<file path="src/rtl/fruit_pkg.sv">
// Shared widths, spawn FSM encodings and the saturating score helper
// for the fruit spawner and its slots.
package fruit_pkg;

  localparam int COORD_W = 5;
  localparam int SCORE_W = 8;
  localparam int KCNT_W  = 4;

  localparam logic [1:0] ST_IDLE     = 2'd0;
  localparam logic [1:0] ST_DRAW_X   = 2'd1;
  localparam logic [1:0] ST_DRAW_GAP = 2'd2;
  localparam logic [1:0] ST_WAIT     = 2'd3;

  function automatic logic [SCORE_W-1:0] sat_add(input logic [SCORE_W-1:0] a,
                                                 input logic [KCNT_W-1:0]  b);
    logic [SCORE_W:0] s;
    s = {1'b0, a} + {{(SCORE_W+1-KCNT_W){1'b0}}, b};
    return s[SCORE_W] ? {SCORE_W{1'b1}} : s[SCORE_W-1:0];
  endfunction

endpackage

</file>
<file path="src/rtl/fruit_slot.sv">
// One fruit slot: holds position, rises on frame ticks, and reports
// whether it was sliced (kill) or escaped past the top row (lost).
module fruit_slot
  import fruit_pkg::*;
#(
  parameter int TOP_ROW   = 31,
  parameter int SLICE_MIN = 4
) (
  input  logic               i_clock,
  input  logic               i_reset,
  input  logic               i_spawn,
  input  logic [COORD_W-1:0] i_spawn_x,
  input  logic               i_tick,
  input  logic               i_slice_valid,
  input  logic [COORD_W-1:0] i_slice_x,
  output logic               o_active,
  output logic [COORD_W-1:0] o_x,
  output logic [COORD_W-1:0] o_y,
  output logic               o_kill,
  output logic               o_lost
);

  logic               r_active;
  logic [COORD_W-1:0] r_x;
  logic [COORD_W-1:0] r_y;
  logic               w_kill;
  logic               w_lost;

  // A slice is judged on the pre-tick row and beats an escape in the same cycle.
  assign w_kill = r_active && i_slice_valid && (r_x == i_slice_x) &&
                  (r_y >= COORD_W'(SLICE_MIN));
  assign w_lost = r_active && i_tick && (r_y == COORD_W'(TOP_ROW)) && !w_kill;

  always_ff @(posedge i_clock) begin
    if (i_reset) begin
      r_active <= 1'b0;
      r_x      <= '0;
      r_y      <= '0;
    end else if (w_kill || w_lost) begin
      r_active <= 1'b0;
      r_x      <= '0;
      r_y      <= '0;
    end else if (i_spawn) begin
      r_active <= 1'b1;
      r_x      <= i_spawn_x;
      r_y      <= '0;
    end else if (r_active && i_tick) begin
      r_y <= r_y + 1'b1;
    end
  end

  assign o_active = r_active;
  assign o_x      = r_x;
  assign o_y      = r_y;
  assign o_kill   = w_kill;
  assign o_lost   = w_lost;

endmodule

</file>
<file path="src/rtl/fruit_spawner.sv">
// Spawn FSM drawing column and gap from the random stream, a pool of
// rising fruit slots, and slice/miss resolution with a saturating score.
module fruit_spawner
  import fruit_pkg::*;
#(
  parameter int N_SLOTS   = 4,
  parameter int TOP_ROW   = 31,
  parameter int SLICE_MIN = 4,
  parameter int MIN_GAP   = 2
) (
  input  logic                         i_clock,
  input  logic                         i_reset,
  input  logic                         i_enable,
  input  logic [COORD_W-1:0]           i_rnd_num,
  input  logic                         i_rnd_valid,
  input  logic                         i_tick,
  input  logic                         i_slice_valid,
  input  logic [COORD_W-1:0]           i_slice_x,
  output logic [N_SLOTS-1:0]           o_slot_active,
  output logic [COORD_W*N_SLOTS-1:0]   o_slot_x,
  output logic [COORD_W*N_SLOTS-1:0]   o_slot_y,
  output logic                         o_rnd_take,
  output logic                         o_hit,
  output logic                         o_miss,
  output logic [SCORE_W-1:0]           o_score
);

  localparam int GAP_W = 8;

  logic [1:0]         r_state;
  logic [GAP_W-1:0]   r_gap_cnt;
  logic [SCORE_W-1:0] r_score;

  logic [N_SLOTS-1:0] w_active;
  logic [N_SLOTS-1:0] w_spawn;
  logic [N_SLOTS-1:0] w_kill;
  logic [N_SLOTS-1:0] w_lost;
  logic               w_draw_x;
  logic               w_take_x;
  logic               w_take_gap;
  logic               w_found;
  logic [KCNT_W-1:0]  w_kill_cnt;

  assign w_draw_x   = (r_state == ST_DRAW_X) && i_enable && i_rnd_valid;
  assign w_take_x   = w_draw_x && !(&w_active);
  assign w_take_gap = (r_state == ST_DRAW_GAP) && i_enable && i_rnd_valid;

  // Lowest free slot wins, using occupancy from the start of the cycle.
  always_comb begin
    w_spawn = '0;
    w_found = 1'b0;
    for (int i = 0; i < N_SLOTS; i++) begin
      if (!w_found && !w_active[i]) begin
        w_spawn[i] = w_draw_x;
        w_found    = 1'b1;
      end
    end
  end

  always_comb begin
    w_kill_cnt = '0;
    for (int i = 0; i < N_SLOTS; i++) begin
      w_kill_cnt = w_kill_cnt + {{(KCNT_W-1){1'b0}}, w_kill[i]};
    end
  end

  for (genvar g = 0; g < N_SLOTS; g++) begin : g_slot
    fruit_slot #(
      .TOP_ROW  (TOP_ROW),
      .SLICE_MIN(SLICE_MIN)
    ) u_slot (
      .i_clock      (i_clock),
      .i_reset      (i_reset),
      .i_spawn      (w_spawn[g]),
      .i_spawn_x    (i_rnd_num),
      .i_tick       (i_tick),
      .i_slice_valid(i_slice_valid),
      .i_slice_x    (i_slice_x),
      .o_active     (w_active[g]),
      .o_x          (o_slot_x[COORD_W*g +: COORD_W]),
      .o_y          (o_slot_y[COORD_W*g +: COORD_W]),
      .o_kill       (w_kill[g]),
      .o_lost       (w_lost[g])
    );
  end

  always_ff @(posedge i_clock) begin
    if (i_reset) begin
      r_state   <= ST_IDLE;
      r_gap_cnt <= '0;
      r_score   <= '0;
    end else begin
      r_score <= sat_add(r_score, w_kill_cnt);
      if (!i_enable) begin
        r_state   <= ST_IDLE;
        r_gap_cnt <= '0;
      end else begin
        case (r_state)
          ST_IDLE:     r_state <= ST_DRAW_X;
          ST_DRAW_X:   if (w_take_x) r_state <= ST_DRAW_GAP;
          ST_DRAW_GAP: if (w_take_gap) begin
            r_gap_cnt <= GAP_W'(MIN_GAP) + {{(GAP_W-3){1'b0}}, i_rnd_num[2:0]};
            r_state   <= ST_WAIT;
          end
          ST_WAIT:     if (i_tick) begin
            if (r_gap_cnt == GAP_W'(1)) r_state <= ST_DRAW_X;
            r_gap_cnt <= r_gap_cnt - 1'b1;
          end
          default:     r_state <= ST_IDLE;
        endcase
      end
    end
  end

  assign o_slot_active = w_active;
  assign o_rnd_take    = w_take_x || w_take_gap;
  assign o_hit         = |w_kill;
  assign o_miss        = |w_lost;
  assign o_score       = r_score;

endmodule

</file>
<file path="config.mk">
export PLATFORM = ihp-sg13g2
export DESIGN_NAME = fruit_spawner
export DESIGN_NICKNAME = d
export VERILOG_FILES = /design/src/rtl/fruit_pkg.sv /design/src/rtl/fruit_slot.sv /design/src/rtl/fruit_spawner.sv
export SDC_FILE = /design/constraint.sdc
export NUM_CORES = 1
export LEC_CHECK = 0
export ABC_AREA = 1
export BUFFER_PORTS_ARGS = -buffer_cell sg13g2_buf_2
export CAP_MARGIN = 20
export CORE_MARGIN = 30
export CORE_UTILIZATION = 56
export CTS_BUF_LIST = sg13g2_buf_16
export CTS_CLUSTER_SIZE = 5
export DETAILED_ROUTE_END_ITERATION = 6
export PLACE_DENSITY = 0.82
export RECOVER_POWER = 50
export SLEW_MARGIN = 5
export SYNTH_ARGS = -nofsm -noshare
export SYNTH_HDL_FRONTEND = slang
export SYNTH_SLANG_ARGS = --single-unit
</file>
<file path="constraint.sdc">
create_clock -name i_clock -period 2.2 [get_ports i_clock]
set_input_delay 0.44 -clock i_clock [delete_from_list [all_inputs] [get_ports i_clock]]
set_output_delay 0.44 -clock i_clock [all_outputs]
set_load 0.005 [all_outputs]
</file>
# [Yosys cells after proc, flatten, opt, wreduce, memory -nomap -nowiden]
# Index checks and enable logic that the tools add are counted.
[op_classes] add_sub_neg=10 mul=0 div_mod_pow=0 order_cmp=4 eq_ne=16 shift=0 muxes=16 bitwise_logic=1 reduce_logical=63
[ops] op="1-bit logical AND" n=32
[ops] op="8-bit 2-to-1 mux" n=3
[ops] op="5-bit by 1-bit adder with 5-bit output (second input constant)" n=4
[ops] op="5-bit equality test" n=4
[ops] op="5-bit equality test (second input constant)" n=4
[ops] op="5-bit by 3-bit greater-or-equal comparator with 1-bit output (second input constant)" n=4
[ops] op="8-bit one-hot mux with 2 select lines" n=1
[ops] op="3-bit OR reduction" n=4
[ops] op="1-bit zero test" n=10
[ops] op="2-bit OR reduction" n=5
[ops] op="8-bit by 4-bit adder with 9-bit output" n=1
[ops] op="8-bit by 1-bit equality test with 1-bit output (second input constant)" n=1
[ops] op="2-bit 2-to-1 mux" n=4
[ops] op="2-bit inequality test (second input constant)" n=4
[ops] op="2-bit one-hot mux with 4 select lines" n=1
[ops] op="4-bit AND reduction" n=2
[ops] op="4-bit OR reduction" n=2
[ops] op="8-bit by 1-bit subtractor with 8-bit output (second input constant)" n=1
[ops] op="1-bit 2-to-1 mux" n=7
[ops] op="1-bit logical OR" n=5
[ops] op="2-bit by 3-bit adder with 4-bit output (first input constant)" n=1
[ops] op="3-bit by 1-bit adder with 4-bit output" n=1
[ops] op="2-bit equality test (second input constant)" n=2
[ops] op="2-bit by 1-bit adder with 3-bit output" n=1
[ops] op="6 further kinds" n=6
[totals] register_bits=62 latch_bits=0 ramBits=0 romBits=0 inputBits=16 out_inout_bits=55 word_cells=125 n_memories=0

# [Longest topological paths before layout]
# Gate-level depths: netlist of the first run.
[depth] depth_word=10 ltp_mapped=19 depth_no_buf=19

# [Hierarchy]
# Synthesis of the first run repeated with hierarchy kept, for this count alone.
[unflattened] hier_cells=457 area_unflattened_um2=6526.4
[by_module_without_submodules] mod="fruit_slot at g_slot[0].u_slot ..." instances=3 cells_per_inst=76 area_each_um2=1124.9 seq_area_each_um2=538.9
[by_module_without_submodules] mod="fruit_spawner" instances=1 cells_per_inst=157 area_each_um2=2048.4 seq_area_each_um2=881.8
[by_module_without_submodules] mod="fruit_slot at g_slot[1].u_slot" instances=1 cells_per_inst=72 area_each_um2=1103.2 seq_area_each_um2=538.9

# [Least setup slack after synthesis of the first run]
# OpenSTA, ideal clock, no wires.
[synth_path] path_type="in2reg" startpoint="input port i_slice_valid" endpoint="register r_score[0] (netlist: o_score[0])" setup_ns=0.127 arrival_ns=1.557 t_required_ns=2.073 slack_ns=0.515 stages=13 path_buffers=0 cell_sequence="nand2_1 nor2_1 nand2_1 nor2_2 nand3_1 inv_1 a21oi_1 xnor2_1 nor2b_2 nor2b_2 nor4_2 nand4_1 a21oi_1"
[synth_between] elab_chain_len=8 word_cells_on_any_way=17 cone_classes="add/sub: 4; mux: 1; reduce/logical: 12"
[synth_rtl] element="start, declared" line_no="fruit_spawner.sv:17" source="input logic i_slice_valid,"
[synth_rtl] element="1-bit logical AND (3 in a row)" line_no="fruit_slot.sv:30" source="assign w_kill = r_active && i_slice_valid && (r_x == i_slice_x) &&"
[synth_rtl] element="1-bit by 1-bit adder with 2-bit output" line_no="fruit_spawner.sv:63" source="w_kill_cnt = w_kill_cnt + {{(KCNT_W-1){1'b0}}, w_kill[i]};"
[synth_rtl] element="2-bit by 1-bit adder with 3-bit output" line_no="fruit_spawner.sv:63"
[synth_rtl] element="3-bit by 1-bit adder with 4-bit output (*)" line_no="fruit_spawner.sv:63"
[synth_rtl] element="8-bit by 4-bit adder with 9-bit output (*)" line_no="fruit_pkg.sv:17" source="s = {1'b0, a} + {{(SCORE_W+1-KCNT_W){1'b0}}, b};"
[synth_rtl] element="8-bit 2-to-1 mux (*)" line_no="fruit_pkg.sv:18" source="return s[SCORE_W] ? {SCORE_W{1'b1}} : s[SCORE_W-1:0];"
[synth_rtl] element="end signal, assigned" line_no="fruit_spawner.sv:93" source="r_score <= sat_add(r_score, w_kill_cnt);"
[synth_rtl] element="end, declared" line_no="fruit_spawner.sv:32" source="logic [SCORE_W-1:0] r_score;"
# Every way passes the cells marked *; elsewhere a longest branch is shown, timed or not.
# A chain may end at the register's enable or synchronous reset.

# [Worst setup path in the final report of the first run]
[layout_path] startpoint="input port i_slice_x[4]" endpoint="register r_score[4] (netlist: o_score[4])"
[layout_between] elab_chain_len=8 word_cells_on_any_way=17 cone_classes="add/sub: 4; eq/ne: 4; mux: 1; reduce/logical: 8"
[layout_rtl] element="start, declared" line_no="fruit_spawner.sv:18" source="input logic [COORD_W-1:0] i_slice_x,"
[layout_rtl] element="5-bit equality test" line_no="fruit_slot.sv:30"
[layout_rtl] element="1-bit logical AND (2 in a row)" line_no="fruit_slot.sv:30"
[layout_rtl] element="1-bit by 1-bit adder with 2-bit output" line_no="fruit_spawner.sv:63"
[layout_rtl] element="2-bit by 1-bit adder with 3-bit output" line_no="fruit_spawner.sv:63"
[layout_rtl] element="3-bit by 1-bit adder with 4-bit output (*)" line_no="fruit_spawner.sv:63"
[layout_rtl] element="8-bit by 4-bit adder with 9-bit output (*)" line_no="fruit_pkg.sv:17"
[layout_rtl] element="8-bit 2-to-1 mux (*)" line_no="fruit_pkg.sv:18"
# Marked as above.

==> out/results.ini, run 1 <==
[outcome]
status=finished with violations
violations=max-fanout violations

[timing]
rsz0062_at_grt=false
skew_ns=0.00775
fin_crit_sh_pct=90.9
period_needed_ns=2.00
finalHoldViolCount=0
drv_slew=0
worst_pin_slew_ns=0.362
drv_fanout=1
max_clock_freq_mhz=500
worst_slack_ns=0.199
slew_headroom_pct=85.6
finalSetupViolCount=0
tns_ns=0

[power]
finalPower_w=0.00315
seq_power_share_pct=48.8
irDropWorstVdd_mv=5.78
p_sw_w=0.000478
p_sw_share_pct=15.2
internal_power_w=0.00268
leakage_nw=214
power_frac_comb_pct=2.8
powerDensity_nw_per_um2=397
p_clk_share_pct=48.4

[drt]
vias=3201
route.metal4.wl_um=606
via_per_inst=5.45
initialDrtViolationCount=199
dr.pass1.iters=4
routedWlPerCell_um=23.6
drt-total-wl_um=13900
route.metal3.wl_um=5770
route.detailed.drc=0
metal2_length_um=7470
final_antenna_net_count=0

[yosys]
synth.top_cell.area_share_pct=49.0
synth_flop_cell=dfrbpq_1
synth_mux_area_share_pct=0
synthCells=440
synth_comb_area_leader=simple AND/OR/NAND/NOR gates
avgSynthCellArea_um2=14.1
syn_area_um2=6200
synth_compound_area_share_pct=11.3
ys_types=29
ys_seq_area_share_pct=49.0
synth_largest_area_cell=dfrbpq_1
synth_simple_gate_area_share_pct=28.1
synth-xor-area-share_pct=4.45
synth_seq_cells=62
netlist_top_cells_area=dfrbpq_1 (49%), nand2_1 (9.0%), a21oi_1 (8.0%), inv_1 (5.8%), nor2_1 (5.4%)
yosysWarnings=1

[setup_path]
arrival_ns=2.07
critPathLaunchType=input pin
worstPathRequired_ns=2.27
slowest_delay_ns=0.34
slowest_stage=nand4_1
path_max_fanout=6
cpLargestDelayFamily=simple AND/OR/NAND/NOR gates
cp_num_buf_inv=3
path_class=input pin to flip-flop
cp-end-kind=flip-flop
crit_chain=buf_2 > inv_1 > nand2_1 > nand3_1 > nor3_2 > nand2_2 > inv_1 > nand2_2 > a21oi_1 > a21oi_2 > nor2b_2 > nor2b_2 > nor4_2 > nand4_1 > a21oi_1

[finish]
antenna_cells=0
area_growth_pct=28.0
instances_no_fill=587
ff_latch_area_um2=3040
nets=603
fill_cells=516
drive_above_1_share_pct=9.03
fin_area_um2=7940
multiInputGateArea_um2=2710

[placed_design]
hpwl_um=10800
dpl_cell_area_um2=7250
dp_slack_ns=0.0476
gp_congestion=0.522
port_buffers=70
dp_cells=568

[floorplanning]
dieHeight_um=165
start_util_pct=58.1
rows=27
die_w_um=165
die_area_um2=27300
io_pins=71
core_area_um2=10700
nWellTaps=0

[grt]
grt_use_total_pct=7.15
antenna_found_initial=0
overflow=0
grt_pass1_vias=3221
grt_max_degree=17
grt_pass1_wl_um=21300

[clock_network]
clkTransAtPathRegs_ns=0.02
numCtsBuffers=17
cts_max_level=4
root_buffer=buf_16
clk_path_buf_depth=2
post-cts-setup-buffers=0
post_cts_resized=0
clock-sinks=62
clkLatencyLatePin_ns=0.21
cts-hold-fix-buffers=0
cts_tree=built

[worst_hold_path]
min_path_type=flip-flop to flip-flop

[job]
cap_viol_max_count=0

==> stage by stage <==
stage / utilization, % / hold slack, ns
detailed placement: 67.9 / 0.302
global placement: 67.9 / 0.295
finish: 74.3 / 0.306
CTS: 75.2 / 0.308
floorplan: - / 0.285
global route: 74.3 / 0.332
==> worst paths after layout <==
path / startpoint / end / slack [ns] / depth (start not counted)
setup / recovery: i_slice_x[4] / o_score[4] / 0.20 / 15
hold reg to reg: g_slot[0].u_slot.o_y[3] / g_slot[0].u_slot.o_y[3] / 0.31 / 2
setup reg to reg: g_slot[0].u_slot.o_active / o_score[4] / 0.29 / 14
hold / removal: g_slot[0].u_slot.o_y[3] / g_slot[0].u_slot.o_y[3] / 0.31 / 2
==> metal layers <==
layer   track usage, %  part of all wire (%)  vias to the layer above
Metal5               0                  0.18                        -
Metal4           0.185                   4.4                        2
Metal3            10.4                    42                      102
Metal2            19.0                    54                     1404
Metal1               -                     -                     1693
==> power by group through the flow <==
stage | sequential (W) | clock (W) | combinational (W)
final | 0.00154 | 0.00153 | 0.0000871
after global routing | 0.00154 | 0.00158 | 0.0000975
after CTS | 0.00154 | 0.00154 | 0.0000851
after detailed placement | 0.00155 | 0 | 0.0000842
after global placement | 0.00155 | 0 | 0.0000828
after floorplan | 0.00155 | 0 | 0.0000515
==> cells by family (layout without fill, tap and decap cells) <==
| family | count (synthesis) | in the layout |
|---|---|---|
| other cells | 1 | 62 |
| compound gates | 75 | 75 |
| buf+inv | 76 | 162 |
| simple gates | 207 | 207 |
| flops | 62 | 62 |
| xor+xnor | 19 | 19 |
==> cell usage in the layout, fill, tap and decap left out <==
master / Yosys / routed
nand2_1: 77 / 77
inv_1: 66 / 68
dfrbpq_1: 62 / 62
tiehi: 1 / 62
buf_1: 7 / 57
a21oi_1: 55 / 55
nor2_1: 46 / 46
nor3_1: 24 / 24
buf_2: 0 / 18
buf_16: 0 / 17
nand3_1: 16 / 16
o21ai_1: 14 / 14
xnor2_1: 12 / 12
nor2b_1: 11 / 11
nand2b_1: 8 / 8
xor2_1: 7 / 7
nand2_2: 5 / 5
a22oi_1: 4 / 4
nand4_1: 4 / 4
nor4_1: 4 / 4
nor3_2: 3 / 3
nor2b_2: 3 / 3
nor2_2: 2 / 2
nand3b_1: 2 / 2
inv_2: 1 / 1
a221oi_1: 1 / 1
inv_4: 1 / 1
nand2b_2: 1 / 1
a21oi_2: 1 / 1
nor4_2: 1 / 1
==> sequential cells by signal (all words and copies together), names as in the netlist <==
signal / cells
g_slot.u_slot.o_y: 20
g_slot.u_slot.o_x: 20
r_state: 2
g_slot.u_slot.o_active: 4
r_gap_cnt: 8
o_score: 8
==> Yosys cell counts (3+ instances only) <==
master / count
nand2_1: 77
inv_1: 66
dfrbpq_1: 62
a21oi_1: 55
nor2_1: 46
nor3_1: 24
nand3_1: 16
o21ai_1: 14
xnor2_1: 12
nor2b_1: 11
nand2b_1: 8
buf_1: 7
xor2_1: 7
nand2_2: 5
a22oi_1: 4
nand4_1: 4
nor4_1: 4
nor2b_2: 3
nor3_2: 3
==> worst register-to-register path: stages (launching register included) <==
cell      delay [ns]
dfrbpq_1        0.24
nand2_1         0.08
nor2_1          0.08
nand2_1         0.08
nor2_2          0.10
nand3_1         0.15
nand2_1         0.08
nand2_2         0.05
a21oi_1         0.13
a21oi_2         0.08
nor2b_2         0.07
nor2b_2         0.07
nor4_2          0.10
nand4_1         0.34
a21oi_1         0.13
==> layout make-up <==
type	count	area share, %
clock buffer	17	9.71
clock inverter	2	0.137
inverter	68	4.75
multi-input combinational	301	34.2
sequential	62	38.3
tie	62	5.67
timing repair buffer	75	7.27
Note: power is estimated with default switching activity, not from simulation.
==> run 2, diff against run 1 <==
--- a/config.mk
+++ b/config.mk
@@ -5,7 +5,6 @@
 export SDC_FILE = /design/constraint.sdc
 export NUM_CORES = 1
 export LEC_CHECK = 0
-export ABC_AREA = 1
 export BUFFER_PORTS_ARGS = -buffer_cell sg13g2_buf_2
 export CAP_MARGIN = 20
 export CORE_MARGIN = 30
==> run 2 against run 1 <==
Effect of this change:
- synthesized cell count down 14%
- register-to-register slack better by 0.09 ns
- worst hold slack better by 0.0044 ns
- via count down 7.4%
- the flow still finishes with violations (max-fanout violations)
- final cell count down 10%
- total power down 0.57%
- cell area up 0.43%
- critical endpoint is now o_miss
- synthesized area up 0.70%
- combinational power down 8.0%
==> out/results.ini, run 2 <==
[drt]
via_per_inst=5.63  ; +3.3%
drt-total-wl_um=13300  ; -4.1%
dr.pass1.iters=4  ; unchanged
vias=2964  ; -7.4%
routedWlPerCell_um=25.3  ; +7.0%
initialDrtViolationCount=146  ; -27%
final_antenna_net_count=0  ; unchanged
route.detailed.drc=0  ; unchanged

[yosys]
synth_largest_area_cell=dfrbpq_1
synth_seq_cells=62  ; unchanged
synth.top_cell.area_share_pct=48.6  ; -0.34 points
yosysMostFrequentCell=dfrbpq_1
netlist_top_cells_area=dfrbpq_1 (49%), xor2_1 (6.0%), mux2_1 (4.6%), xnor2_1 (4.2%), a21oi_1 (4.1%)
yosysWarnings=1  ; unchanged
syn_area_um2=6250  ; +0.70%
synthCells=379  ; -14%
ys_seq_area_share_pct=48.6  ; -0.34 points
synth_flop_cell=dfrbpq_1
ys_types=31  ; +6.9%
synth_commonest_cells=dfrbpq_1 (62), nand2_1 (29), nor2_1 (29)
avgSynthCellArea_um2=16.5  ; +17%

[timing]
finalSetupViolCount=0  ; unchanged
worst_pin_slew_ns=0.393  ; +0.0309 ns
rsz0062_at_grt=false
drv_fanout=1  ; unchanged
tns_ns=0  ; unchanged
worst_slack_ns=0.192  ; -0.00776 ns
slew_headroom_pct=84.3  ; -1.2 points
drv_slew=0  ; unchanged
max_clock_freq_mhz=498  ; -0.39%
finalHoldViolCount=0  ; unchanged
skew_ns=0.00595  ; -0.00180 ns
period_needed_ns=2.01  ; +0.00776 ns
fin_crit_sh_pct=91.3  ; +0.35 points

[clock_network]
numCtsBuffers=17  ; unchanged
root_buffer=buf_16
cts_max_level=4  ; unchanged
clk_path_buf_depth=2  ; unchanged
cts-hold-fix-buffers=0  ; unchanged
clkLatencyLatePin_ns=0.21  ; about the same
cts_tree=built
clock-sinks=62  ; unchanged
post-cts-setup-buffers=0  ; unchanged
post_cts_resized=0  ; unchanged
clkTransAtPathRegs_ns=0.02  ; about the same

[finish]
ff_latch_area_um2=3040  ; unchanged
drive_above_1_share_pct=7.22  ; -1.8 points
multiInputGateArea_um2=2930  ; +7.8%
area_growth_pct=27.7
final_common_cell=buf_1
fin_area_um2=7970  ; +0.43%
antenna_cells=0  ; unchanged
fill_cells=478  ; -7.4%
instances_no_fill=526  ; -10%
nets=542  ; -10%
most-common-layout-cells=buf_1 (69), dfrbpq_1 (62), tiehi (62), nand2_1 (29), nor2_1 (29)

[power]
finalPower_w=0.00314  ; -0.57%
irDropWorstVdd_mv=5.41  ; -6.4%
powerDensity_nw_per_um2=393  ; -1.0%
leakage_nw=223  ; +4.2%

[setup_path]
rrSetupSlack_ns=0.38  ; +0.09 ns
reg2regPathDepth=9  ; -5
critPathLaunchType=input pin
worstPathRequired_ns=1.76  ; -0.51 ns
rr_endpoint=o_score[4]
path_max_fanout=8  ; +2
arrival_ns=1.57  ; -0.50 ns
timing.rr.start=g_slot[0].u_slot.o_x[1]
cp-end-kind=output port
path_class=input pin to output port

[placed_design]
dpl_cell_area_um2=7290  ; +0.53%
gp_congestion=0.529  ; +1.4%
hpwl_um=10700  ; -0.50%
dp_cells=507  ; -11%
port_buffers=70  ; unchanged
dp_slack_ns=0.106  ; +0.0581 ns

[worst_hold_path]
min_from=g_slot[1].u_slot.o_y[4]
min_path_type=flip-flop to flip-flop
min_to=g_slot[1].u_slot.o_y[4]
hold_depth=2  ; unchanged

[grt]
grt_pass1_vias=2925  ; -9.2%
grt_use_total_pct=6.56  ; -0.59 points
overflow=0  ; unchanged
grt_pass1_wl_um=20200  ; -5.2%
antenna_found_initial=0  ; unchanged
grt_max_degree=17  ; unchanged

[floorplanning]
die_area_um2=27400  ; +0.45%
io_pins=71  ; unchanged
rows=27  ; unchanged
die_w_um=166  ; +0.22%
core_area_um2=10700  ; +0.46%
nWellTaps=0  ; unchanged
dieHeight_um=166  ; +0.22%
start_util_pct=58.2  ; +0.14 points

[outcome]
violations=max-fanout violations
status=finished with violations

[job]
cap_viol_max_count=0  ; unchanged

==> run 2: changes by cell type after synthesis, sizes merged, moves of 7 or more <==
cell / change
nand2: -53
inv: -44
a21oi: -27
and2: +22
nor2: -19
xor2: +19
mux2: +16
buf: +10
nor3: -7
==> run 2: layout make-up <==
cell class / instances / share of cell area [%]
tie cells: 62 / 5.64
repair buffers: 85 / 8.10
clock inverters: 2 / 0.137
clock buffers: 17 / 9.67
multi-input cells: 274 / 36.7
flip-flops and latches: 62 / 38.1
inverters: 24 / 1.64
==> run 2: logic make-up after synthesis <==
group                  after synthesis  share of synthesized area [%]
AND/OR/NAND/NOR                    159                           23.2
flip-flops                          62                           48.6
AO/OA/AOI/OAI                       55                           8.74
XOR/XNOR                            44                           10.2
buffers and inverters               42                           4.39
multiplexers                        16                           4.65
other                                1                          0.116
==> run 2: per-stage QoR <==
| step | utilization (%) | hold WS (ns) |
|---|---|---|
| after floorplan | - | 0.293 |
| after global placement | 67.9 | 0.301 |
| after detailed placement | 67.9 | 0.305 |
| after CTS | 75.2 | 0.312 |
| after global routing | 74.3 | 0.334 |
| final | 74.3 | 0.310 |
==> run 2: routing by layer <==
metal   up-vias  share of wire (%)  routed length [um]  GRT usage, %
Metal2     1295                 58                7720          18.0
Metal1     1568                  -                   -             -
Metal3      101                 38                5110          9.02
Metal4        0                3.5                 469         0.255
Metal5        -                  0                   0             0
==> run 2: how the worst max path moves through the flow <==
| stage | depth (start not counted) | slack (ns) | from | end |
|---|---|---|---|---|
| 6_report | 8 | 0.19 | i_tick | o_miss |
| 5_1_grt | 8 | 0.03 | i_tick | o_miss |
| 4_1_cts | 8 | 0.21 | g_slot[0].u_slot.o_active | o_miss |
| 3_5_place_dp | 10 | 0.11 | i_slice_x[4] | o_score[4] |
| 3_3_place_gp | 11 | 0.22 | i_slice_x[4] | o_score[4] |
| 2_1_floorplan | 9 | 0.50 | i_slice_x[4] | o_score[6] |
==> run 2: power breakdown <==
group	internal [W]	switching [W]
combinational	0.0000279	0.0000521
sequential	0.00153	0.00000357
clock	0.00111	0.000404
total	0.00268	0.000460
==> run 2: critical path, cell delays in order <==
cell and delay, ns:
buf_1 0.17, nand2_1 0.13, nor3_1 0.27, nand3_1 0.17, nor2_1 0.14, a22oi_1 0.10
nand2_1 0.06, buf_2 0.08
==> run 3, diff against run 2 <==
--- a/config.mk
+++ b/config.mk
@@ -5,6 +5,7 @@
 export SDC_FILE = /design/constraint.sdc
 export NUM_CORES = 1
 export LEC_CHECK = 0
+export ABC_CLOCK_PERIOD_IN_PS = 2200
 export BUFFER_PORTS_ARGS = -buffer_cell sg13g2_buf_2
 export CAP_MARGIN = 20
 export CORE_MARGIN = 30
@@ -14,6 +15,8 @@
 export DETAILED_ROUTE_END_ITERATION = 6
 export PLACE_DENSITY = 0.82
 export RECOVER_POWER = 50
+export REMOVE_ABC_BUFFERS = 1
+export SETUP_SLACK_MARGIN = 0.2
 export SLEW_MARGIN = 5
 export SYNTH_ARGS = -nofsm -noshare
 export SYNTH_HDL_FRONTEND = slang
==> run 3 against run 2 <==
Effect of this change:
- the flow still finishes with violations (max-fanout violations)
- sequential cell count unchanged
- worst hold slack better by 0.0078 ns
- worst setup slack better by 0.13 ns
- cell area up 0.20%
- clock power about the same
- critical path depth unchanged
- count of clock-buffer cells in the layout unchanged
- global-route usage about the same
- sequential power about the same
- fmax up 6.9%
- final cell count up 0.38%
- via count down 1.0%
- critical endpoint unchanged
==> out/results.ini, run 3 (same netlist as run 2, synthesis figures left out) <==
[clock_network]
clk_path_buf_depth=2  ; unchanged
cts_max_level=4  ; unchanged
clkTransAtPathRegs_ns=0.02  ; about the same
clock-sinks=62  ; unchanged
cts-hold-fix-buffers=0  ; unchanged
root_buffer=buf_16
clkLatencyLatePin_ns=0.22  ; about the same
cts_tree=built
numCtsBuffers=17  ; unchanged

[floorplanning]
die_w_um=166  ; unchanged
dieHeight_um=166  ; unchanged
rows=27  ; unchanged
core_area_um2=10700  ; unchanged
die_area_um2=27400  ; unchanged
start_util_pct=58.2  ; unchanged
nWellTaps=0  ; unchanged
io_pins=71  ; unchanged

[timing]
finalHoldViolCount=0  ; unchanged
drv_slew=0  ; unchanged
skew_ns=0.0215  ; +0.0156 ns
finalSetupViolCount=0  ; unchanged
tns_ns=0  ; unchanged
period_needed_ns=1.88  ; -0.130 ns
max_clock_freq_mhz=532  ; +6.9%
rsz0062_at_grt=false
slew_headroom_pct=77.8  ; -6.6 points
drv_fanout=1  ; unchanged
fin_crit_sh_pct=85.4  ; -5.9 points
worst_pin_slew_ns=0.557  ; +0.164 ns
holdWs_ns=0.318  ; +0.00780 ns

[setup_path]
path_max_fanout=5  ; -3
crit_top_cell=buf_2
cp-end-kind=output port
worstPathRequired_ns=1.76  ; about the same
arrival_ns=1.44  ; -0.13 ns
slowest_delay_ns=0.28  ; about the same
path_class=input pin to output port
crit_chain=buf_2 > xor2_1 > nor3_1 > nand4_1 > buf_1 > a22oi_1 > nand2_1 > buf_2
slowest_stage=nand4_1
critPathLaunchType=input pin
reg2regPathDepth=10  ; +1

[grt]
grt_pass1_vias=2913  ; -0.41%
antenna_found_initial=0  ; unchanged
overflow=0  ; unchanged
grt_max_degree=17  ; unchanged
grt_use_total_pct=6.60  ; +0.046 points
grt_pass1_wl_um=20400  ; +0.75%

[finish]
fin_area_um2=7990  ; +0.20%
nets=544  ; +0.37%
most-common-layout-cells=buf_1 (70), dfrbpq_1 (62), tiehi (62), nand2_1 (29), nor2_1 (29)
fill_cells=500  ; +4.6%
drive_above_1_share_pct=7.39  ; +0.16 points
fin_util_pct=74.5  ; +0.15 points
area_growth_pct=27.9
antenna_cells=0  ; unchanged
final_common_cell=buf_1

[drt]
final_antenna_net_count=0  ; unchanged
dr.pass1.iters=4  ; unchanged
routedWlPerCell_um=25.2  ; -0.39%
initialDrtViolationCount=192  ; +32%
vias=2934  ; -1.0%
route.detailed.drc=0  ; unchanged
via_per_inst=5.56  ; -1.4%
drt-total-wl_um=13300  ; about the same

[worst_hold_path]
hold_depth=2  ; unchanged
min_path_type=flip-flop to flip-flop

[power]
finalPower_w=0.00313  ; -0.26%
powerDensity_nw_per_um2=392  ; -0.46%
leakage_nw=218  ; -2.3%
irDropWorstVdd_mv=4.89  ; -9.6%

[outcome]
violations=max-fanout violations
status=finished with violations

[job]
cap_viol_max_count=0  ; unchanged

[placed_design]
gp_congestion=0.520  ; -1.7%
hpwl_um=10700  ; about the same
port_buffers=70  ; unchanged
dpl_cell_area_um2=7300  ; about the same

-- run 3: final timing paths --
kind	start	slack [ns]	end
max	i_slice_x[4]	0.32	o_miss
min	g_slot[3].u_slot.o_y[4]	0.32	g_slot[3].u_slot.o_y[4]
max reg2reg	g_slot[0].u_slot.o_x[4]	0.43	o_score[3]
min reg2reg	g_slot[3].u_slot.o_y[4]	0.32	g_slot[3].u_slot.o_y[4]
-- run 3: routing by layer --
layer	wire length (um)	GRT usage, %	vias to the layer above
Metal1	-	-	1571
Metal2	7570	17.8	1290
Metal3	5180	9.52	70
Metal4	526	0	3
Metal5	19	0	-
-- run 3: worst max-delay path, delay by kind of cell --
kind	cells	cell delay, ns
simple gates	3	0.46
xor+xnor	1	0.10
compound gates	1	0.09
buf+inv	3	0.34
-- run 3: what timing repair did --
action,in CTS,in global routing
resized for setup,0,1
setup buffers,0,1
setup endpoints to repair,0,1
-- run 3: layout make-up --
class / instances / area (um2) / share of cell area (%)
clock buffer: 17 / 771 / 9.65
clock inverter: 2 / 10.9 / 0.136
inverter: 24 / 131 / 1.64
multi-input combinational: 274 / 2930 / 36.6
sequential: 62 / 3040 / 38.0
tie: 62 / 450 / 5.63
timing repair buffer: 87 / 662 / 8.29
-- run 3: per-stage QoR --
stage,instances,worst slack (ns)
floorplan,422,0.343
global placement,508,0.249
detailed placement,508,0.162
CTS,527,0.326
global route,528,0.153
finish,528,0.322
-- run 3: report_power, final --
part,switching [W],total [W],internal [W]
clock,0.000396,0.00151,0.00111
sequential,0.00000391,0.00154,0.00153
combinational,0.0000522,0.0000804,0.0000281
